--- src/rtl/vending_machine_param.sv ---
// vending_machine_param: parametrised multi-item vending controller.
// Accepts 1- and 2-unit coins into a saturating credit register, vends one of
// NUM_ITEMS products priced from PRICE_LIST, then pays change back serially as
// 2-unit and 1-unit pulses. A cancel refunds the whole credit the same way.
// Optional feature macro: VM_STOCK_EN adds per-item stock counters and the
// sold_out output; without it stock is unlimited and sold_out does not exist.
module vending_machine_param #(
    parameter int                                  CREDIT_W   = 4,
    parameter int                                  MAX_CREDIT = 15,
    parameter int                                  NUM_ITEMS  = 4,
    parameter int                                  SEL_W      = 2,
    parameter logic [NUM_ITEMS*CREDIT_W-1:0]       PRICE_LIST = 16'h5432,
    parameter int                                  STOCK_INIT = 3
) (
    input  logic                clock,
    input  logic                reset,
    input  logic                coin_1,
    input  logic                coin_2,
    input  logic                select,
    input  logic [SEL_W-1:0]    item_sel,
    input  logic                cancel,
    output logic                out,
    output logic [SEL_W-1:0]    item_out,
    output logic                change_1,
    output logic                change_2,
    output logic                coin_reject,
    output logic                deny,
    output logic                busy,
    output logic [CREDIT_W-1:0] credit
`ifdef VM_STOCK_EN
    ,
    output logic                sold_out
`endif
);

    localparam logic [1:0] ST_IDLE   = 2'd0;
    localparam logic [1:0] ST_VEND   = 2'd1;
    localparam logic [1:0] ST_CHANGE = 2'd2;

    localparam logic [CREDIT_W:0]   MAX_CREDIT_EXT = (CREDIT_W+1)'(MAX_CREDIT);
    localparam logic [CREDIT_W-1:0] TWO_UNITS      = CREDIT_W'(2);
    localparam logic [CREDIT_W-1:0] ZERO_UNITS     = '0;

`ifdef VM_STOCK_EN
    localparam int STOCK_W = (STOCK_INIT < 1) ? 1 : $clog2(STOCK_INIT + 1);
`endif

    // Registered state and outputs
    logic [1:0]          r_state;
    logic [CREDIT_W-1:0] r_credit;
    logic                r_out;
    logic [SEL_W-1:0]    r_itemOut;
    logic                r_change1;
    logic                r_change2;
    logic                r_coinReject;
    logic                r_deny;
    logic                r_busy;

    // Next-state values
    logic [1:0]          w_stateNext;
    logic [CREDIT_W-1:0] w_creditNext;
    logic                w_outNext;
    logic [SEL_W-1:0]    w_itemNext;
    logic                w_change1Next;
    logic                w_change2Next;
    logic                w_coinRejectNext;
    logic                w_denyNext;

    // Coin arithmetic, one bit wider than credit so the limit check cannot wrap
    logic [CREDIT_W:0]   w_sum;
    logic [CREDIT_W:0]   w_creditSum;
    logic                w_coinAny;
    logic                w_coinFits;
    logic [CREDIT_W-1:0] w_creditPost;

    // Item decode
    logic                w_itemValid;
    logic [CREDIT_W-1:0] w_price;

    // Change pulse generation shared by VEND, CHANGE and the cancel path
    logic                w_doChange;
    logic [CREDIT_W-1:0] w_changeSrc;

`ifdef VM_STOCK_EN
    logic [STOCK_W-1:0]  r_stock [NUM_ITEMS];
    logic                r_soldOut;
    logic                w_soldOutNext;
    logic                w_stockEmpty;
    logic                w_vendAccept;
`endif

    // Post-coin credit: the whole cycle's coins are taken or refused together
    always_comb begin
        w_sum        = (CREDIT_W+1)'(coin_1) + ((CREDIT_W+1)'(coin_2) << 1);
        w_creditSum  = {1'b0, r_credit} + w_sum;
        w_coinAny    = coin_1 | coin_2;
        w_coinFits   = (w_creditSum <= MAX_CREDIT_EXT);
        w_creditPost = w_coinFits ? w_creditSum[CREDIT_W-1:0] : r_credit;
    end

    // Decode the selected item: validity, price and (optionally) stock level
    always_comb begin
        w_itemValid = 1'b0;
        w_price     = '0;
`ifdef VM_STOCK_EN
        w_stockEmpty = 1'b0;
`endif
        for (int k = 0; k < NUM_ITEMS; k++) begin
            if (int'(item_sel) == k) begin
                w_itemValid = 1'b1;
                w_price     = PRICE_LIST[k*CREDIT_W +: CREDIT_W];
`ifdef VM_STOCK_EN
                w_stockEmpty = (r_stock[k] == '0);
`endif
            end
        end
    end

    // Next-state and next-output decision for the IDLE/VEND/CHANGE machine
    always_comb begin
        w_stateNext      = r_state;
        w_creditNext     = r_credit;
        w_outNext        = 1'b0;
        w_itemNext       = '0;
        w_change1Next    = 1'b0;
        w_change2Next    = 1'b0;
        w_coinRejectNext = 1'b0;
        w_denyNext       = 1'b0;
        w_doChange       = 1'b0;
        w_changeSrc      = '0;
`ifdef VM_STOCK_EN
        w_soldOutNext    = 1'b0;
        w_vendAccept     = 1'b0;
`endif
        case (r_state)
            ST_IDLE: begin
                w_coinRejectNext = w_coinAny && !w_coinFits;
                w_creditNext     = w_creditPost;
                if (cancel && (w_creditPost != ZERO_UNITS)) begin
                    w_doChange  = 1'b1;
                    w_changeSrc = w_creditPost;
                end else if (select) begin
                    if (!w_itemValid || (w_creditPost < w_price)) begin
                        w_denyNext = 1'b1;
`ifdef VM_STOCK_EN
                    end else if (w_stockEmpty) begin
                        w_denyNext    = 1'b1;
                        w_soldOutNext = 1'b1;
`endif
                    end else begin
                        w_stateNext  = ST_VEND;
                        w_outNext    = 1'b1;
                        w_itemNext   = item_sel;
                        w_creditNext = w_creditPost - w_price;
`ifdef VM_STOCK_EN
                        w_vendAccept = 1'b1;
`endif
                    end
                end
            end
            ST_VEND, ST_CHANGE: begin
                w_coinRejectNext = w_coinAny;
                w_denyNext       = select;
                if (r_credit != ZERO_UNITS) begin
                    w_doChange  = 1'b1;
                    w_changeSrc = r_credit;
                end else begin
                    w_stateNext = ST_IDLE;
                end
            end
            default: begin
                w_stateNext  = ST_IDLE;
                w_creditNext = '0;
            end
        endcase

        if (w_doChange) begin
            w_stateNext = ST_CHANGE;
            if (w_changeSrc >= TWO_UNITS) begin
                w_change2Next = 1'b1;
                w_creditNext  = w_changeSrc - TWO_UNITS;
            end else begin
                w_change1Next = 1'b1;
                w_creditNext  = '0;
            end
        end
    end

    // State, credit and every output register; reset aborts any transaction
    always_ff @(posedge clock or posedge reset) begin
        if (reset) begin
            r_state      <= ST_IDLE;
            r_credit     <= '0;
            r_out        <= 1'b0;
            r_itemOut    <= '0;
            r_change1    <= 1'b0;
            r_change2    <= 1'b0;
            r_coinReject <= 1'b0;
            r_deny       <= 1'b0;
            r_busy       <= 1'b0;
        end else begin
            r_state      <= w_stateNext;
            r_credit     <= w_creditNext;
            r_out        <= w_outNext;
            r_itemOut    <= w_itemNext;
            r_change1    <= w_change1Next;
            r_change2    <= w_change2Next;
            r_coinReject <= w_coinRejectNext;
            r_deny       <= w_denyNext;
            r_busy       <= (w_stateNext != ST_IDLE);
        end
    end

`ifdef VM_STOCK_EN
    // Per-item stock counters, decremented by each accepted vend
    always_ff @(posedge clock or posedge reset) begin
        if (reset) begin
            r_soldOut <= 1'b0;
            for (int k = 0; k < NUM_ITEMS; k++) begin
                r_stock[k] <= STOCK_W'(STOCK_INIT);
            end
        end else begin
            r_soldOut <= w_soldOutNext;
            for (int k = 0; k < NUM_ITEMS; k++) begin
                if (w_vendAccept && (int'(item_sel) == k)) begin
                    r_stock[k] <= r_stock[k] - STOCK_W'(1);
                end
            end
        end
    end

    assign sold_out = r_soldOut;
`endif

    assign out         = r_out;
    assign item_out    = r_itemOut;
    assign change_1    = r_change1;
    assign change_2    = r_change2;
    assign coin_reject = r_coinReject;
    assign deny        = r_deny;
    assign busy        = r_busy;
    assign credit      = r_credit;

endmodule

--- config.mk ---
export PLATFORM = ihp-sg13g2
export DESIGN_NAME = vending_machine_param
export DESIGN_NICKNAME = d
export VERILOG_FILES = /design/src/rtl/vending_machine_param.sv
export SDC_FILE = /design/constraint.sdc
export NUM_CORES = 1
export LEC_CHECK = 0
export ABC_AREA = 0
export ABC_CLOCK_PERIOD_IN_PS = 2600
export BUFFER_PORTS_ARGS = -buffer_cell sg13g2_buf_2
export CORE_AREA = 24 24 87 90
export CTS_CLUSTER_DIAMETER = 150
export DETAILED_ROUTE_END_ITERATION = 16
export DIE_AREA = 0 0 111 114
export PLACE_DENSITY = 0.81
export SYNTH_ARGS = -nofsm -noshare
export SYNTH_HDL_FRONTEND = slang
export SYNTH_SLANG_ARGS = --single-unit
--- constraint.sdc ---
create_clock -name clock -period 2.6 [get_ports clock]
set_input_delay 0 -clock clock [delete_from_list [all_inputs] [get_ports clock]]
set_output_delay 0 -clock clock [all_outputs]
set_load 0.02 [all_outputs]
==> metrics.json, run 1 <==
{
  "die": {
    "std_cell_rows": 16,
    "fp.dieW_um": 111,
    "io-pin-count": 20,
    "fp.dieH_um": 114,
    "die_area_um2": 12700,
    "well_tap_count": 0,
    "core-area_um2": 3800,
    "floorplan.initialDensity": 0.532
  },
  "hold_path": {
    "hold_depth": 2,
    "min-delay-path-class": "primary input to flop"
  },
  "sta": {
    "number_of_max_fanout_violations_in_the_final_report": 0,
    "max_clock_freq_ghz": 0.556,
    "post-route-worst-setup-slack_ns": 0.803,
    "setup-tns-final_ns": 0,
    "setup_viol": 0,
    "layout_min_cycle_time_ns": 1.80,
    "max-slew-margin-rel": 0.795,
    "finalHoldViolations": 0,
    "hold_ws_ns": 0.0598,
    "worst_max_slew_pin_slew_ns": 0.515,
    "min_period_over_period": 0.691,
    "skew_ns": 0.00351,
    "final-max-slew-violation-count": 0,
    "grt_setup_unrepaired": "false"
  },
  "job": {
    "drv_cap": 0
  },
  "setup_path": {
    "crit_cells": 7,
    "critPathLaunchType": "flop",
    "critPathMostFrequentCell": "a221oi_1",
    "critical_path.n_buffers_inverters": 1,
    "cp.required_ns": 2.66,
    "max_stage_delay_ns": 0.47,
    "worst-endpoint-arrival_ns": 1.86,
    "critical-path-slowest-cell": "a221oi_1",
    "cp_delay_by_family_top": "compound AO/OA/AOI/OAI gates",
    "path_depth_of_the_worst_reg2reg_path": 7,
    "crit_fanout": 8,
    "crit_chain": "buf_1 -> nand4_1 -> a221oi_1 -> nand3b_1 -> o21ai_1 -> a221oi_1 -> or2_1",
    "crit_path_end_kind": "flop",
    "worstSetupPathType": "flop to flop"
  },
  "clock_network": {
    "source_to_sink_clock_delay_at_the_later_pin_of_the_worst_skew_pair_ns": 0.17,
    "cts.repair_timing.setup_buffer_count": 0,
    "worst_setup_hold_path_clk_slew_ns": 0.07,
    "clock_tree.htree_level_count": 1,
    "cts_hold_buf": 1,
    "cts_inserted_buffers": 3,
    "cts_max_path_buffers": 2,
    "root_buffer": "buf_2",
    "cts_num_sinks": 13,
    "tritoncts": "done",
    "ctsResizeCount": 0
  },
  "placement": {
    "gp_congestion": 0.490,
    "place_hpwl_mm": 3.42,
    "placement.io_buffers": 19,
    "post-place-ws_ns": 0.821
  },
  "detailed_routing": {
    "metal4WireLength_um": 236,
    "vias_per_cell": 6.89,
    "ant_nets_after_route": 0,
    "drt_pass1_iterations": 4,
    "route.vias.total": 1144,
    "postRouteWirelength_mm": 4.05,
    "drc_errors": 0,
    "metal2Wirelength_mm": 2.05,
    "metal3_wirelength_mm": 1.74,
    "drt_iter0_drc": 92,
    "routedWlPerCell_um": 24.4
  },
  "global_route": {
    "grt_pass1_wl_mm": 6.44,
    "grt_max_degree": 9,
    "grt.overflow.total": 0,
    "grt_antenna_before_repair": 0,
    "grt_pass1_vias": 1031,
    "groute.usage.overall": 0.0454
  },
  "logic_synthesis": {
    "syn_area_per_cell_um2": 14.3,
    "yosys_synthesis_warning_count": 1,
    "mappedNetlistArea_um2": 2020,
    "yosys.cell_types.count": 35,
    "number_of_register_bits_inferred_by_synthesis": 13,
    "seq_area_frac_synth": 0.315,
    "number_of_nets_in_the_synthesized_netlist": 150,
    "mapped_cells": 142,
    "synth_ff_type": "dfrbpq_1"
  },
  "final_layout": {
    "layout_commonest_cell": "buf_2",
    "area_growth_pct": 4.66,
    "nets": 175,
    "insertedDiodeCount": 0,
    "post_route_cells_drive_above_1_share": 0.181,
    "layout_common_cells": "buf_2 (22), nand2_1 (15), dfrbpq_1 (13)"
  },
  "power_and_ir_drop": {
    "design_power_total_mw": 0.915,
    "vdd.ir_drop.worst_v": 0.00219,
    "leakagePower_nw": 113,
    "power_density_nw_per_um2": 432
  },
  "run_status": {
    "status": "finished clean"
  }
}
-- cells by family after synthesis --
kind of cell / Yosys count / share of synthesized area
xor gates and xnor gates: 3 / 0.0215
buffers and inverters: 15 / 0.111
muxes: 4 / 0.0376
and+or+nand+nor: 74 / 0.341
AOI/OAI and AO/OA: 33 / 0.175
DFF: 13 / 0.315
-- metal layers --
layer | track usage | part of all wire | vias up
Metal1 | - | - | 566
Metal2 | 0.124 | 0.51 | 517
Metal3 | 0.0654 | 0.43 | 58
Metal4 | 0 | 0.058 | 3
Metal5 | 0 | 0.0059 | -
-- through the flow --
stage / std cells / utilization / cell area [µm²]
finish: 166 / 0.557 / 2120
global route: 166 / 0.557 / 2120
CTS: 166 / 0.557 / 2120
detailed placement: 161 / 0.544 / 2070
global placement: 161 / 0.544 / 2070
floorplan: 142 / - / 2020
-- worst paths after layout --
kind                                       start               endpoint  slack (ns)
setup / recovery           credit[1]$_DFFE_PP0P_         busy$_DFF_PP0_        0.80
hold / removal                            select         deny$_DFF_PP0_        0.06
setup reg to reg           credit[1]$_DFFE_PP0P_         busy$_DFF_PP0_        0.80
hold reg to reg             r_state[1]$_DFF_PP0_   r_state[1]$_DFF_PP0_        0.46
max in group asynchronous                  reset  credit[3]$_DFFE_PP0P_        2.17
min in group asynchronous                  reset  item_out[0]$_DFF_PP0_        0.17
-- cell type report --
| type | instances | area (µm²) |
|---|---|---|
| Multi-Input combinational cell | 114 | 1160 |
| Clock inverter | 1 | 5.44 |
| Clock buffer | 3 | 27.2 |
| Fill cell | 225 | 1680 |
| Timing Repair Buffer | 28 | 247 |
| Inverter | 7 | 39.9 |
| Sequential cell | 13 | 637 |
-- power breakdown --
part           switching, mW  total [mW]  internal (mW)
sequential            0.0301       0.399          0.369
combinational          0.276       0.454          0.178
clock                 0.0370      0.0613         0.0243
-- cells in the mapped netlist (3+ instances only) --
| library cell | n | area share |
|---|---|---|
| nor3_1 | 6 | 0.027 |
| dfrbpq_1 | 13 | 0.31 |
| nor2_1 | 10 | 0.036 |
| nand2b_1 | 3 | 0.013 |
| a21o_1 | 4 | 0.025 |
| nand3_1 | 8 | 0.036 |
| nand2_1 | 15 | 0.054 |
| nor2b_1 | 5 | 0.022 |
| a221oi_1 | 4 | 0.029 |
| and2_1 | 5 | 0.022 |
| or4_1 | 5 | 0.036 |
| nand4_1 | 3 | 0.016 |
| buf_8 | 3 | 0.035 |
| inv_1 | 6 | 0.016 |
| o21ai_1 | 12 | 0.054 |
| or2_1 | 4 | 0.018 |
| a22oi_1 | 4 | 0.021 |
| nand3b_1 | 3 | 0.019 |
| a21oi_1 | 7 | 0.031 |
-- state kept, by name, summed over array words and instances (netlist names) --
register,count
deny,1
coin_reject,1
r_state,1
change_1,1
credit,4
busy,1
change_2,1
item_out,2
out,1
Note: power is estimated with default switching activity, not from simulation.
==> inputs of run 2 (changes only) <==
--- a/config.mk
+++ b/config.mk
@@ -6,7 +6,7 @@
 export NUM_CORES = 1
 export LEC_CHECK = 0
 export ABC_AREA = 0
-export ABC_CLOCK_PERIOD_IN_PS = 2600
+export ABC_CLOCK_PERIOD_IN_PS = 1700
 export BUFFER_PORTS_ARGS = -buffer_cell sg13g2_buf_2
 export CORE_AREA = 24 24 87 90
 export CTS_CLUSTER_DIAMETER = 150
==> constraint.sdc (replaced) <==
create_clock -name clock -period 1.7 [get_ports clock]
set_input_delay 0 -clock clock [delete_from_list [all_inputs] [get_ports clock]]
set_output_delay 0 -clock clock [all_outputs]
set_load 0.02 [all_outputs]
==> metrics.json, run 2 (same netlist as run 1, synthesis figures left out) <==
{
  "sta": {
    "layout_min_cycle_time": {"value": 1.51, "unit": "ns", "change": "-0.292 ns"},
    "min_period_over_period": {"value": 0.885, "change": "+0.194"},
    "max_clock_freq": {"value": 0.664, "unit": "GHz", "change": "+19%"},
    "number_of_max_fanout_violations_in_the_final_report": {"value": 0, "change": "unchanged"},
    "hold_ws": {"value": 0.0627, "unit": "ns", "change": "+0.00293 ns"},
    "setup_viol": {"value": 0, "change": "unchanged"},
    "skew": {"value": 0.000977, "unit": "ns", "change": "-0.00253 ns"},
    "grt_setup_unrepaired": "false",
    "post-route-worst-setup-slack": {"value": 0.195, "unit": "ns", "change": "-0.608 ns"},
    "final-max-slew-violation-count": {"value": 0, "change": "unchanged"},
    "max-slew-margin-rel": {"value": 0.890, "change": "+0.0953"},
    "worst_max_slew_pin_slew": {"value": 0.276, "unit": "ns", "change": "-0.239 ns"},
    "setup-tns-final": {"value": 0, "unit": "ns", "change": "unchanged"},
    "finalHoldViolations": {"value": 0, "change": "unchanged"}
  },
  "setup_path": {
    "worst_reg2reg_setup_slack": {"value": 0.19, "unit": "ns", "change": "-0.61 ns"},
    "max_stage_delay": {"value": 0.26, "unit": "ns", "change": "-0.21 ns"},
    "worst_r2r_startpoint": "credit[2]$_DFFE_PP0P_",
    "critPathLaunchType": "flop",
    "worstSetupPathType": "flop to flop",
    "critical-path-slowest-cell": "or4_1",
    "worst-endpoint-arrival": {"value": 1.56, "unit": "ns", "change": "-0.30 ns"},
    "crit_chain": "or4_1 -> o21ai_1 -> or3_1 -> o21ai_1 -> nor2_2 -> a21oi_1 -> or4_1",
    "crit_path_start": "credit[2]$_DFFE_PP0P_",
    "crit_fanout": {"value": 8, "change": "unchanged"},
    "crit_cells": {"value": 7, "change": "unchanged"},
    "path_depth_of_the_worst_reg2reg_path": {"value": 7, "change": "unchanged"},
    "cp-endpoint": "credit[1]$_DFFE_PP0P_",
    "cp.required": {"value": 1.76, "unit": "ns", "change": "-0.90 ns"},
    "critical_path.n_buffers_inverters": {"value": 0, "change": "-1"},
    "worstReg2RegEnd": "credit[1]$_DFFE_PP0P_",
    "cp_delay_by_family_top": "simple AND/OR/NAND/NOR gates",
    "crit_path_end_kind": "flop"
  },
  "die": {
    "die_area": {"value": 12700, "unit": "µm²", "change": "unchanged"},
    "fp.dieH": {"value": 114, "unit": "µm", "change": "unchanged"},
    "floorplan.initialDensity": {"value": 0.532, "change": "unchanged"},
    "std_cell_rows": {"value": 16, "change": "unchanged"},
    "core-area": {"value": 3800, "unit": "µm²", "change": "unchanged"},
    "fp.dieW": {"value": 111, "unit": "µm", "change": "unchanged"},
    "io-pin-count": {"value": 20, "change": "unchanged"},
    "well_tap_count": {"value": 0, "change": "unchanged"}
  },
  "final_layout": {
    "fin_util": {"value": 0.567, "change": "+0.00954"},
    "post_route_cells_drive_above_1_share": {"value": 0.175, "change": "-0.00528"},
    "finalNonFillerCells": {"value": 171, "change": "+3.0%"},
    "area_growth_pct": 6.45,
    "largest_register_ff_count": {"value": 4, "change": "unchanged"},
    "layout_common_cells": "buf_2 (22), nand2_1 (15), dfrbpq_1 (13), buf_1 (13), o21ai_1 (12)",
    "post-route-cell-area": {"value": 2160, "unit": "µm²", "change": "+1.7%"},
    "nets": {"value": 180, "change": "+2.9%"},
    "layout_commonest_cell": "buf_2",
    "insertedDiodeCount": {"value": 0, "change": "unchanged"}
  },
  "clock_network": {
    "root_buffer": "buf_2",
    "worst_setup_hold_path_clk_slew": {"value": 0.07, "unit": "ns", "change": "about the same"},
    "cts_inserted_buffers": {"value": 3, "change": "unchanged"},
    "cts_num_sinks": {"value": 13, "change": "unchanged"},
    "cts_max_path_buffers": {"value": 2, "change": "unchanged"},
    "ctsResizeCount": {"value": 0, "change": "unchanged"},
    "clock_tree.htree_level_count": {"value": 1, "change": "unchanged"},
    "tritoncts": "done",
    "source_to_sink_clock_delay_at_the_later_pin_of_the_worst_skew_pair": {"value": 0.17, "unit": "ns", "change": "about the same"}
  },
  "global_route": {
    "grt_pass1_wl": {"value": 6.70, "unit": "mm", "change": "+4.1%"},
    "grt_max_degree": {"value": 9, "change": "unchanged"},
    "groute.usage.overall": {"value": 0.0467, "change": "+0.00131"},
    "grt_antenna_before_repair": {"value": 0, "change": "unchanged"},
    "grt_pass1_vias": {"value": 1107, "change": "+7.4%"},
    "grt.overflow.total": {"value": 0, "change": "unchanged"}
  },
  "hold_path": {
    "min-delay-path-class": "primary input to flop"
  },
  "power_and_ir_drop": {
    "vdd.ir_drop.worst": {"value": 0.00418, "unit": "V", "change": "+91%"},
    "leakagePower": {"value": 112, "unit": "nW", "change": "-0.55%"},
    "design_power_total": {"value": 1.43, "unit": "mW", "change": "+56%"},
    "power_density": {"value": 661, "unit": "nW/µm²", "change": "+53%"}
  },
  "detailed_routing": {
    "routedWlPerCell": {"value": 24.3, "unit": "µm", "change": "-0.43%"},
    "drt_pass1_iterations": {"value": 4, "change": "unchanged"},
    "metal2Wirelength": {"value": 2.16, "unit": "mm", "change": "+5.6%"},
    "drt_iter0_drc": {"value": 103, "change": "+12%"},
    "highest-signal-layer": "Metal4",
    "drc_errors": {"value": 0, "change": "unchanged"},
    "ant_nets_after_route": {"value": 0, "change": "unchanged"},
    "metal4WireLength": {"value": 259, "unit": "µm", "change": "+9.7%"},
    "postRouteWirelength": {"value": 4.15, "unit": "mm", "change": "+2.6%"},
    "route.vias.total": {"value": 1159, "change": "+1.3%"},
    "vias_per_cell": {"value": 6.78, "change": "-1.7%"},
    "metal3_wirelength": {"value": 1.73, "unit": "mm", "change": "-0.52%"}
  },
  "placement": {
    "cell_count_after_placement": {"value": 164, "change": "+1.9%"},
    "place_hpwl": {"value": 3.40, "unit": "mm", "change": "-0.48%"},
    "placement.io_buffers": {"value": 19, "change": "unchanged"},
    "gp_congestion": {"value": 0.477, "change": "-2.7%"},
    "dpl_cell_area": {"value": 2090, "unit": "µm²", "change": "+1.1%"},
    "post-place-ws": {"value": 0.214, "unit": "ns", "change": "-0.606 ns"}
  },
  "run_status": {
    "status": "finished clean"
  },
  "job": {
    "drv_cap": {"value": 0, "change": "unchanged"}
  }
}
[run 2: cell count changes in the layout (fill, tap and decap cells not counted), sizes merged]
| cell | change |
|---|---|
| buf | +5 |
[run 2: area by class of cell]
| cell class | count | area (µm²) |
|---|---|---|
| clock buffer | 3 | 27.2 |
| clock inverter | 1 | 5.44 |
| inverter | 7 | 39.9 |
| sequential | 13 | 637 |
| fill | 216 | 1650 |
| multi-input combinational | 114 | 1160 |
| timing repair buffer | 33 | 283 |
[run 2: power breakdown]
part / total (mW) / internal [mW] / switching, mW
combinational: 0.711 / 0.282 / 0.429
sequential: 0.620 / 0.564 / 0.0555
clock: 0.0951 / 0.0372 / 0.0578
[run 2: what timing repair did]
| item | 4_1_cts | 5_1_grt |
|---|---|---|
| endpoints found under the hold margin | 1 | 0 |
| endpoints found under the setup margin | 0 | 1 |
| setup buffers | 0 | 2 |
| hold buffers | 1 | 0 |
[run 2: routing by layer]
layer   vias to the layer above  track usage
Metal2                      533        0.129
Metal1                      574            -
Metal4                        0      0.00193
Metal3                       52       0.0648
Metal5                        -            0
[run 2: worst min path at each step]
| stage | slack (ns) | depth (start not counted) | from | end |
|---|---|---|---|---|
| after floorplan | 0.09 | 1 | item_sel[0] | item_out[0]$_DFF_PP0_ |
| after global placement | 0.17 | 2 | item_sel[0] | item_out[0]$_DFF_PP0_ |
| after detailed placement | 0.17 | 2 | item_sel[0] | item_out[0]$_DFF_PP0_ |
| after CTS | 0.06 | 2 | select | deny$_DFF_PP0_ |
| after global routing | 0.06 | 2 | select | deny$_DFF_PP0_ |
| final | 0.06 | 2 | select | deny$_DFF_PP0_ |
